===== src/rtl/speed_sel_ctrl.sv =====
`default_nettype none
// ============================================================================
// Module   : speed_sel_ctrl
// Purpose  : Game-speed sequencer. Produces a one-cycle movement tick at a
//            slow or fast rate and drives the registered 2:1 rate select.
//            Rate changes requested on req_sel are applied only on a tick
//            boundary, so every tick period is exactly SLOW_DIV or FAST_DIV
//            cycles. No period is ever shortened or stretched by a switch.
//            ack pulses for one cycle when the switch has taken effect.
// Ports    : clk      in   system clock, rising edge
//            rst_n    in   asynchronous active-low reset
//            req_sel  in   requested rate level (0 = slow, 1 = fast)
//            pause    in   freeze request (only with SPEED_CTRL_PAUSE_EN)
//            sel      out  current rate select (registered)
//            tick     out  one-cycle movement tick (registered)
//            ack      out  one-cycle pulse in the cycle sel changed
//            busy     out  high while a rate change is pending
//            cnt      out  current period count (observe)
// Options  : SPEED_CTRL_PAUSE_EN - when defined, pause=1 freezes the counter
//            and the FSM. When undefined, pause is not used.
// Revision : 1.0 - initial release
// ============================================================================
module speed_sel_ctrl #(
  parameter int CNT_W    = 16,
  parameter int SLOW_DIV = 1000,
  parameter int FAST_DIV = 250
) (
  input  logic             clk,
  input  logic             rst_n,
  input  logic             req_sel,
  input  logic             pause,
  output logic             sel,
  output logic             tick,
  output logic             ack,
  output logic             busy,
  output logic [CNT_W-1:0] cnt
);

  typedef enum logic [0:0] {
    ST_RUN  = 1'b0,
    ST_PEND = 1'b1
  } state_t;

  localparam logic [CNT_W-1:0] c_slow_term = CNT_W'(SLOW_DIV - 1);
  localparam logic [CNT_W-1:0] c_fast_term = CNT_W'(FAST_DIV - 1);

  state_t           r_state;
  state_t           w_next_state;
  logic [CNT_W-1:0] r_cnt;
  logic             r_tick;
  logic             r_sel;
  logic             r_ack;
  logic [CNT_W-1:0] w_term;
  logic             w_wrap;
  logic             w_count_en;
  logic             w_switch;

`ifdef SPEED_CTRL_PAUSE_EN
  assign w_count_en = ~pause;
`else
  // pause is kept on the port list for a uniform footprint but has no effect.
  logic w_unused_pause;
  assign w_unused_pause = pause;
  assign w_count_en     = 1'b1;
`endif

  // Terminal count follows the rate currently in force, so the period in
  // which a switch lands still runs at the old rate.
  assign w_term = r_sel ? c_fast_term : c_slow_term;
  assign w_wrap = (r_cnt == w_term);

  // --------------------------------------------------------------------------
  // Period counter and tick
  // --------------------------------------------------------------------------
  always_ff @(posedge clk or negedge rst_n) begin
    if (!rst_n) begin
      r_cnt  <= '0;
      r_tick <= 1'b0;
    end else if (w_count_en) begin
      if (w_wrap) begin
        r_cnt  <= '0;
        r_tick <= 1'b1;
      end else begin
        r_cnt  <= r_cnt + 1'b1;
        r_tick <= 1'b0;
      end
    end else begin
      // Frozen: hold the count, suppress ticks.
      r_tick <= 1'b0;
    end
  end

  // --------------------------------------------------------------------------
  // Rate-switch FSM: state register
  // --------------------------------------------------------------------------
  always_ff @(posedge clk or negedge rst_n) begin
    if (!rst_n) begin
      r_state <= ST_RUN;
    end else begin
      r_state <= w_next_state;
    end
  end

  // --------------------------------------------------------------------------
  // Rate-switch FSM: next state and switch decision
  // --------------------------------------------------------------------------
  always_comb begin
    w_next_state = r_state;
    w_switch     = 1'b0;
    case (r_state)
      ST_RUN: begin
        // A request seen on a wrap edge is not applied on that edge; it
        // waits for the next boundary.
        if (w_count_en && (req_sel != r_sel)) begin
          w_next_state = ST_PEND;
        end
      end
      ST_PEND: begin
        // Withdrawal is honoured even while frozen.
        if (req_sel == r_sel) begin
          w_next_state = ST_RUN;
        end else if (w_count_en && w_wrap) begin
          w_next_state = ST_RUN;
          w_switch     = 1'b1;
        end
      end
      default: begin
        w_next_state = ST_RUN;
      end
    endcase
  end

  // --------------------------------------------------------------------------
  // Select register and acknowledge pulse
  // --------------------------------------------------------------------------
  always_ff @(posedge clk or negedge rst_n) begin
    if (!rst_n) begin
      r_sel <= 1'b0;
      r_ack <= 1'b0;
    end else begin
      r_ack <= w_switch;
      if (w_switch) begin
        r_sel <= ~r_sel;
      end
    end
  end

  assign sel  = r_sel;
  assign tick = r_tick;
  assign ack  = r_ack;
  assign busy = (r_state == ST_PEND);
  assign cnt  = r_cnt;

endmodule
`default_nettype wire

===== config.mk =====
export PLATFORM = ihp-sg13g2
export DESIGN_NAME = speed_sel_ctrl
export DESIGN_NICKNAME = d
export VERILOG_FILES = /design/src/rtl/speed_sel_ctrl.sv
export SDC_FILE = /design/constraint.sdc
export NUM_CORES = 1
export LEC_CHECK = 0
export BUFFER_PORTS_ARGS = -buffer_cell sg13g2_buf_2
export CAP_MARGIN = 0
export CORE_AREA = 35 35 98 101
export DETAILED_ROUTE_END_ITERATION = 10
export DIE_AREA = 0 0 133 136
export PLACE_DENSITY = 0.69
export SLEW_MARGIN = 10
export SYNTH_ARGS = -nofsm -noshare
export SYNTH_HDL_FRONTEND = slang
export SYNTH_SLANG_ARGS = --single-unit

===== constraint.sdc =====
create_clock -name clk -period 2.9 [get_ports clk]
set_input_delay 0.145 -clock clk [delete_from_list [all_inputs] [get_ports clk]]
set_output_delay 0.145 -clock clk [all_outputs]
set_load 0.01 [all_outputs]

==> run_results.csv, run 1 <==
group,metric,value,unit
drt,routedWlPerCell,27.8,um
place,post_dp_cell_area,1850,um^2
synthesis,synth_top_cell_by_area,"dfrbpq_1",
hold_path,hold_path.startpoint,"req_sel",
cts,hold_buffers,0,
critical_path,slowest_delay,0.36,ns
synthesis,synth_comb_area_leader,"simple AND/OR/NAND/NOR gates",
synthesis,synthTopCellsByArea,"dfrbpq_1, xnor2_1, nor2_1",
floorplanning,die_w,133,um
final_layout,fillers,222,
timing,setup_viol,0,
timing,tns,0,ns
outcome,outcome,"complete, no violations",
critical_path,crit_chain,"nand4_1, nor4_2, nand4_1, xnor2_1",
critical_path,path_common_cell,"nand4_1",
drt,drt_iter0_drc,17,
synthesis,netlist_instances,82,
timing,finalHoldViolations,0,
synthesis,syn_nets,86,
cts,clock-sinks,20,
critical_path,cpMaxStageDelayCell,"nand4_1",
synthesis,syn_area_per_cell,19.9,um^2
cts,clockBufferDepth,2,
critical_path,crit_type,"flop to flop",
grt,grt_util_metal3,0.0373,
synthesis,ys_warn_count,1,
cts,post_cts_resize_count,0,
drt,vias_per_cell,5.79,
critical_path,r2r_slack,1.57,ns
synthesis,netlist_area,1630,um^2
drt,ant_nets,0,
timing,drv_fanout,0,
synthesis,ys_seq_area_frac,0.601,
final_layout,layout_common_cells,"buf_2, dfrbpq_1, nor2_1",
cts,cts_tree,"built",
floorplanning,die_area,18100,um^2
drt,dr.pass1.iters,3,
final_layout,fin_cells,112,
final_layout,fin_util,0.499,
critical_path,cp.arrival,1.41,ns
floorplanning,dieHeight,136,um
synthesis,netlist.area_leader.share,0.601,
critical_path,timing.rr.start,"cnt[0]",
final_layout,fin_nets,118,
floorplanning,num_rows,16,
grt,grt_pass1_wl,4.65,mm
critical_path,cp.required,2.98,ns
final_layout,diodes,0,
power,leakagePower,128,nW
synthesis,synth_xor_area_frac,0.143,
timing,relSlewSlack,0.844,
grt,grtUsagemetal2,0.0639,
drt,dr_total_vias,648,
grt,metal4_usage,0,
grt,antenna_found_initial,0,
power,ir_drop,0.673,mV
timing,worst_pin_slew,0.391,ns
critical_path,start_kind,"flop",
grt,track_usage,0.0245,
final_layout,stdcell_area,1900,um^2
timing,rsz0062_at_grt,"false",
power,powerDensity,243,nW/um^2
final_layout,final_layout_size_suffix_gt1_frac,0.259,
synthesis,synthMuxAreaShare,0.0111,
floorplanning,ioPinCount,24,
cts,ctsRootBufferMaster,"buf_2",
drt,remaining_drc_errors,0,
floorplanning,start_util,0.428,
cts,htreeDepth,2,
place,portBuffers,22,
final_layout,layout_commonest_cell,"buf_2",
timing,min_period,1.33,ns
cts,postCtsSetupBuffers,0,
hold_path,holdPathStages,2,
timing,slew_violations,0,
floorplanning,num_tap_cells,0,
place,hpwl,2.49,mm
grt,grt_pass1_vias,665,
hold_path,min_to,"sel",
critical_path,rr_endpoint,"cnt[15]",
critical_path,r2r_cells,4,
timing,finClkSkew,0.00253,ns
synthesis,ys_ff_latch,20,
cts,clk_latency,0.19,ns
timing,min_period_over_period,0.459,
cts,cts_buffers,5,
cts,clkTransAtPathRegs,0.06,ns
timing,fmax,752,MHz
critical_path,endpoint_kind,"flop",
job,drv_cap,0,
floorplanning,coreArea,3800,um^2
grt,top_usage_layer,"Metal2",
timing,setup_slack,1.57,ns
place,place_ws,1.58,ns
grt,gr-total-overflow,0,
synthesis,post_synth_num_cell_types,17,
grt,grt_max_degree,9,
drt,wirelength,3.12,mm
synthesis,synth-simple-area-share,0.225,
synthesis,synth-compound-area-share,0.00666,
critical_path,crit_fanout,7,
hold_path,hold_path_class,"input pin to flop",
final_layout,syn2layout_area_growth,16.4,%
place,gp_congestion,0.482,
place,dp_cells,107,
[area by class of cell]
class	count	area, um^2	area share
inverters	4	21.8	0.0115
clock buffers	5	45.4	0.0239
repair buffers	25	221	0.117
flip-flops and latches	20	980	0.517
multi-input cells	58	628	0.331
[how the worst max path moves through the flow]
stage | endpoint | cells past startpoint | slack, ns | start
2_1_floorplan | cnt[15] | 4 | 1.73 | cnt[0]
3_3_place_gp | cnt[15] | 4 | 1.61 | cnt[0]
3_5_place_dp | cnt[15] | 4 | 1.58 | cnt[0]
4_1_cts | cnt[15] | 4 | 1.56 | cnt[0]
5_1_grt | cnt[15] | 4 | 1.43 | cnt[0]
6_report | cnt[15] | 4 | 1.57 | cnt[0]
[state kept, by name, indices dropped and copies added (netlist names)]
register	count
cnt	16
busy	1
sel	1
tick	1
ack	1
[synth_stat cells (all sizes together)]
master / number
nor4: 4
nor3: 6
inv: 4
xnor2: 12
mux2: 1
and2: 1
dfrbpq: 20
nand4: 4
nor2: 13
and3: 1
nand2: 8
xor2: 4
a22oi: 1
and4: 1
nand3: 2
[stage by stage]
step                      power, mW  hold WS [ns]
after detailed placement      0.378         0.292
after floorplan               0.373         0.242
final                         0.460         0.159
after global routing          0.473         0.148
after global placement        0.378         0.280
after CTS                     0.464         0.150
[worst max-delay path: cells and delay by family, from the launching register on]
kind / cells / cell delay (ns)
XOR/XNOR: 1 / 0.12
AND/OR/NAND/NOR: 3 / 0.84
flip-flops: 1 / 0.25
[layer usage]
layer   vias up  wire (um)
Metal1      352          -
Metal5        -          0
Metal2      294       1820
Metal3        2       1290
Metal4        0         14
[report_power, final]
group	internal (mW)	switching (mW)
combinational	0.00191	0.00468
clock	0.0342	0.0537
sequential	0.366	0.000187
total	0.402	0.0586
[cells by family (layout without fill, tap and decap cells)]
group           Yosys count  count (layout)
simple gates             40              40
mux                       1               1
xor+xnor                 16              16
buf+inv                   4              34
flops                    20              20
compound gates            1               1
No activity file was read; power rests on OpenSTA's default activity.
==> run 2: changes to the inputs <==
- PLACE_DENSITY: 0.69 -> 0.71
- clock period: 2.9 -> 1.2 ns (I/O delays scaled with it)
==> run_results.csv, run 2 (synthesized netlist as in run 1, its figures left out) <==
group,metric,value,unit
final_layout,stdcell_area,1950,um^2
timing,drv_fanout,0,
timing,fmax,921,MHz
cts,htreeDepth,2,
floorplanning,start_util,0.428,
critical_path,cpMaxStageDelayCell,"dfrbpq_1",
floorplanning,num_rows,16,
cts,ctsRootBufferMaster,"buf_2",
critical_path,endpoint_kind,"flop",
grt,gr-total-overflow,0,
drt,vias_per_cell,5.56,
cts,cts_tree,"built",
grt,grt_pass1_wl,4.67,mm
final_layout,diodes,0,
final_layout,layout_common_cells,"buf_2, dfrbpq_1, nor2_1",
drt,wirelength,3.04,mm
final_layout,largest_register_ff_count,16,
drt,remaining_drc_errors,0,
timing,tns,0,ns
cts,clkTransAtPathRegs,0.05,ns
critical_path,start_kind,"flop",
place,portBuffers,22,
critical_path,cp.arrival,1.16,ns
floorplanning,coreArea,3800,um^2
timing,slew_violations,0,
critical_path,path_common_cell,"nand4_1",
timing,min_period_over_period,0.905,
cts,clk_latency,0.19,ns
place,post_dp_cell_area,1900,um^2
hold_path,hold_path_class,"input pin to flop",
drt,drt_iter0_drc,45,
critical_path,crit_fanout,7,
floorplanning,die_w,133,um
critical_path,crit_type,"flop to flop",
grt,grt_max_degree,9,
cts,postCtsSetupBuffers,0,
timing,rsz0062_at_grt,"false",
critical_path,crit_chain,"nand4_1, nor4_2, nand4_1, xnor2_1",
timing,relSlewSlack,0.911,
grt,grt_pass1_vias,690,
power,leakagePower,125,nW
critical_path,cp.required,1.27,ns
floorplanning,die_area,18100,um^2
place,hpwl,2.52,mm
timing,holdWs,0.0764,ns
job,drv_cap,0,
cts,clock-sinks,20,
critical_path,slowest_delay,0.27,ns
floorplanning,dieHeight,136,um
timing,setup_viol,0,
drt,dr_total_vias,662,
final_layout,syn2layout_area_growth,19.5,%
final_layout,layout_commonest_cell,"buf_2",
critical_path,worst-path-buf-inv,0,
floorplanning,ioPinCount,24,
place,gp_congestion,0.476,
cts,clockBufferDepth,2,
critical_path,path_delay_family,"simple AND/OR/NAND/NOR gates",
outcome,outcome,"complete, no violations",
drt,dr.pass1.iters,3,
power,powerDensity,571,nW/um^2
grt,antenna_found_initial,0,
final_layout,final_layout_size_suffix_gt1_frac,0.244,
timing,finClkSkew,0.00489,ns
drt,ant_nets,0,
drt,routedWlPerCell,25.6,um
timing,worst_pin_slew,0.223,ns
power,ir_drop,2.18,mV
floorplanning,num_tap_cells,0,
timing,finalHoldViolations,0,
timing,min_period,1.09,ns
cts,cts_buffers,5,
grt,track_usage,0.0244,
final_layout,fin_nets,125,
-- run 2: cell count changes in the layout (fill, tap and decap cells not counted), sizes merged --
cell / before / now
buf: 30 / 37
-- run 2: per-layer routing --
| layer | wire length, um | share of wire | global-route usage | vias to the layer above |
|---|---|---|---|---|
| Metal5 | 0 | 0 | 0 | - |
| Metal4 | 29 | 0.0095 | 0 | 0 |
| Metal3 | 1270 | 0.42 | 0.0369 | 4 |
| Metal2 | 1740 | 0.57 | 0.0636 | 289 |
| Metal1 | - | - | - | 369 |
-- run 2: repair_timing --
action | 4_1_cts | 5_1_grt
resized for setup | 0 | 0
endpoints found under the setup margin | 0 | 2
hold buffers | 0 | 0
-- run 2: area by class of cell --
| class | count | area, um^2 |
|---|---|---|
| multi-input cells | 58 | 628 |
| clock buffers | 5 | 45.4 |
| flip-flops and latches | 20 | 980 |
| inverters | 4 | 21.8 |
| fillers | 218 | 1860 |
| repair buffers | 32 | 272 |
-- run 2: final timing paths --
| check | startpoint | end | slack [ns] | cells after the start |
|---|---|---|---|---|
| max reg2reg | cnt[3] | cnt[15] | 0.11 | 4 |
| max in group asynchronous | rst_n | cnt[13] | 0.82 | 2 |
| max | cnt[3] | cnt[15] | 0.11 | 4 |
| min in group asynchronous | rst_n | cnt[7] | 0.09 | 1 |
| min | req_sel | sel | 0.08 | 2 |
| min reg2reg | cnt[15] | cnt[15] | 0.30 | 1 |
-- run 2: worst reg2reg max path, stage delays in order (launching register included) --
cell,delay [ns]
dfrbpq_1,0.27
nand4_1,0.19
nor4_2,0.23
nand4_1,0.17
xnor2_1,0.11
-- run 2: report_power, final --
group          switching [mW]  internal, mW
combinational          0.0111       0.00461
clock                   0.129        0.0828
sequential           0.000420         0.883
-- run 2: stage by stage --
| stage | setup WS (ns) | power, mW | instances | utilization |
|---|---|---|---|---|
| floorplan | 0.0324 | 0.901 | 82 | - |
| finish | 0.114 | 1.11 | 119 | 0.512 |
| detailed placement | 0.0795 | 0.914 | 114 | 0.500 |
| global route | 0.00415 | 1.14 | 119 | 0.512 |
| CTS | 0.0594 | 1.12 | 119 | 0.512 |
| global placement | 0.0918 | 0.913 | 114 | 0.500 |
==> run 3: changes to the inputs <==
- PLACE_DENSITY: 0.71 -> default
- PLACE_DENSITY_LB_ADDON: default -> 0.2
==> run_results.csv, run 3 (synthesized netlist as in run 1, its figures left out) <==
group,metric,value,unit
floorplanning,die_area,18100,um^2
timing,rsz0062_at_grt,"false",
grt,grt_pass1_vias,709,
timing,slew_violations,0,
cts,cts_tree,"built",
timing,holdWs,0.0845,ns
drt,routedWlPerCell,25.4,um
place,hpwl,2.52,mm
final_layout,diodes,0,
drt,remaining_drc_errors,0,
final_layout,final_layout_size_suffix_gt1_frac,0.250,
timing,finalHoldViolations,0,
drt,vias_per_cell,5.52,
grt,grt_pass1_wl,4.57,mm
power,ir_drop,4.91,mV
critical_path,crit_fanout,7,
cts,ctsRootBufferMaster,"buf_2",
timing,worst_pin_slew,0.246,ns
floorplanning,num_tap_cells,0,
drt,wirelength,3.15,mm
final_layout,fin_nets,130,
drt,drt_iter0_drc,38,
place,portBuffers,22,
power,powerDensity,561,nW/um^2
timing,setup_viol,0,
cts,clock-sinks,20,
final_layout,largest_register_ff_count,16,
hold_path,hold_path_class,"input pin to flop",
floorplanning,dieHeight,136,um
critical_path,cp.arrival,1.21,ns
cts,clk_latency,0.19,ns
drt,dr_total_vias,685,
final_layout,syn2layout_area_growth,21.9,%
floorplanning,coreArea,3800,um^2
final_layout,layout_commonest_cell,"buf_2",
timing,finClkSkew,0.0128,ns
place,gp_congestion,0.484,
power,leakagePower,120,nW
floorplanning,start_util,0.428,
cts,post_cts_resize_count,0,
outcome,outcome,"complete, no violations",
cts,clkTransAtPathRegs,0.06,ns
cts,clockBufferDepth,2,
floorplanning,num_rows,16,
floorplanning,ioPinCount,24,
timing,drv_fanout,0,
timing,relSlewSlack,0.902,
job,drv_cap,0,
grt,gr-total-overflow,0,
timing,min_period_over_period,0.954,
critical_path,cp.required,1.27,ns
timing,fmax,874,MHz
drt,dr.pass1.iters,3,
floorplanning,die_w,133,um
grt,track_usage,0.0242,
critical_path,crit_type,"flop to flop",
cts,htreeDepth,2,
drt,ant_nets,0,
critical_path,start_kind,"flop",
timing,min_period,1.14,ns
cts,cts_buffers,5,
final_layout,layout_common_cells,"buf_2, dfrbpq_1, nor2_1, buf_1, xnor2_1",
grt,grt_max_degree,9,
grt,antenna_found_initial,0,
critical_path,endpoint_kind,"flop",
timing,tns,0,ns
final_layout,fillers,223,
run 3: cell count changes in the layout (fill, tap and decap cells not counted):
cell / delta
buf_2: +2
buf_1: +3
run 3: stage by stage:
step                      power, mW  worst slack, ns  std cells  cell area (um^2)  utilization
after floorplan               0.901           0.0324         82              1630            -
after global placement        0.914           0.0810        116              1920        0.504
after detailed placement      0.914           0.0352        116              1920        0.504
after CTS                      1.12          0.00894        121              1960        0.516
after global routing           1.14          0.00409        124              1990        0.522
final                          1.12           0.0554        124              1990        0.522
run 3: final cells by class:
class / count / area (um^2) / area share
clock buffer: 5 / 45.4 / 0.0228
inverter: 4 / 21.8 / 0.0110
multi-input combinational: 58 / 628 / 0.316
sequential: 20 / 980 / 0.493
timing repair buffer: 37 / 312 / 0.157
run 3: path summary, 6_finish.rpt:
check | start | to | slack (ns) | depth (start not counted)
min in group asynchronous | rst_n | cnt[6] | 0.11 | 1
setup / recovery | cnt[2] | sel | 0.06 | 4
hold / removal | req_sel | sel | 0.08 | 2
max in group asynchronous | rst_n | sel | 0.79 | 2
hold reg to reg | cnt[15] | cnt[15] | 0.29 | 1
setup reg to reg | cnt[2] | sel | 0.06 | 4
run 3: routing by layer:
metal / part of all wire / routed length [um] / vias to the layer above / global-route usage
Metal1: - / - / 377 / -
Metal2: 0.55 / 1750 / 304 / 0.0598
Metal3: 0.44 / 1390 / 4 / 0.0395
Metal4: 0.0032 / 10 / 0 / 0
Metal5: 0 / 0 / - / 0
run 3: timing repair:
action | in CTS | in global routing
hold buffers | 0 | 0
endpoints found under the setup margin | 0 | 3
setup buffers | 0 | 3
run 3: worst max-delay path: stages, from the launching register on:
cell      delay [ns]
dfrbpq_1        0.25
nor4_1          0.18
a22oi_1         0.13
nor4_1          0.25
mux2_1          0.21
run 3: power by group:
group | internal (mW) | total [mW] | switching [mW]
logic | 0.00463 | 0.0162 | 0.0115
clock network | 0.0828 | 0.215 | 0.132
registers | 0.883 | 0.884 | 0.000467
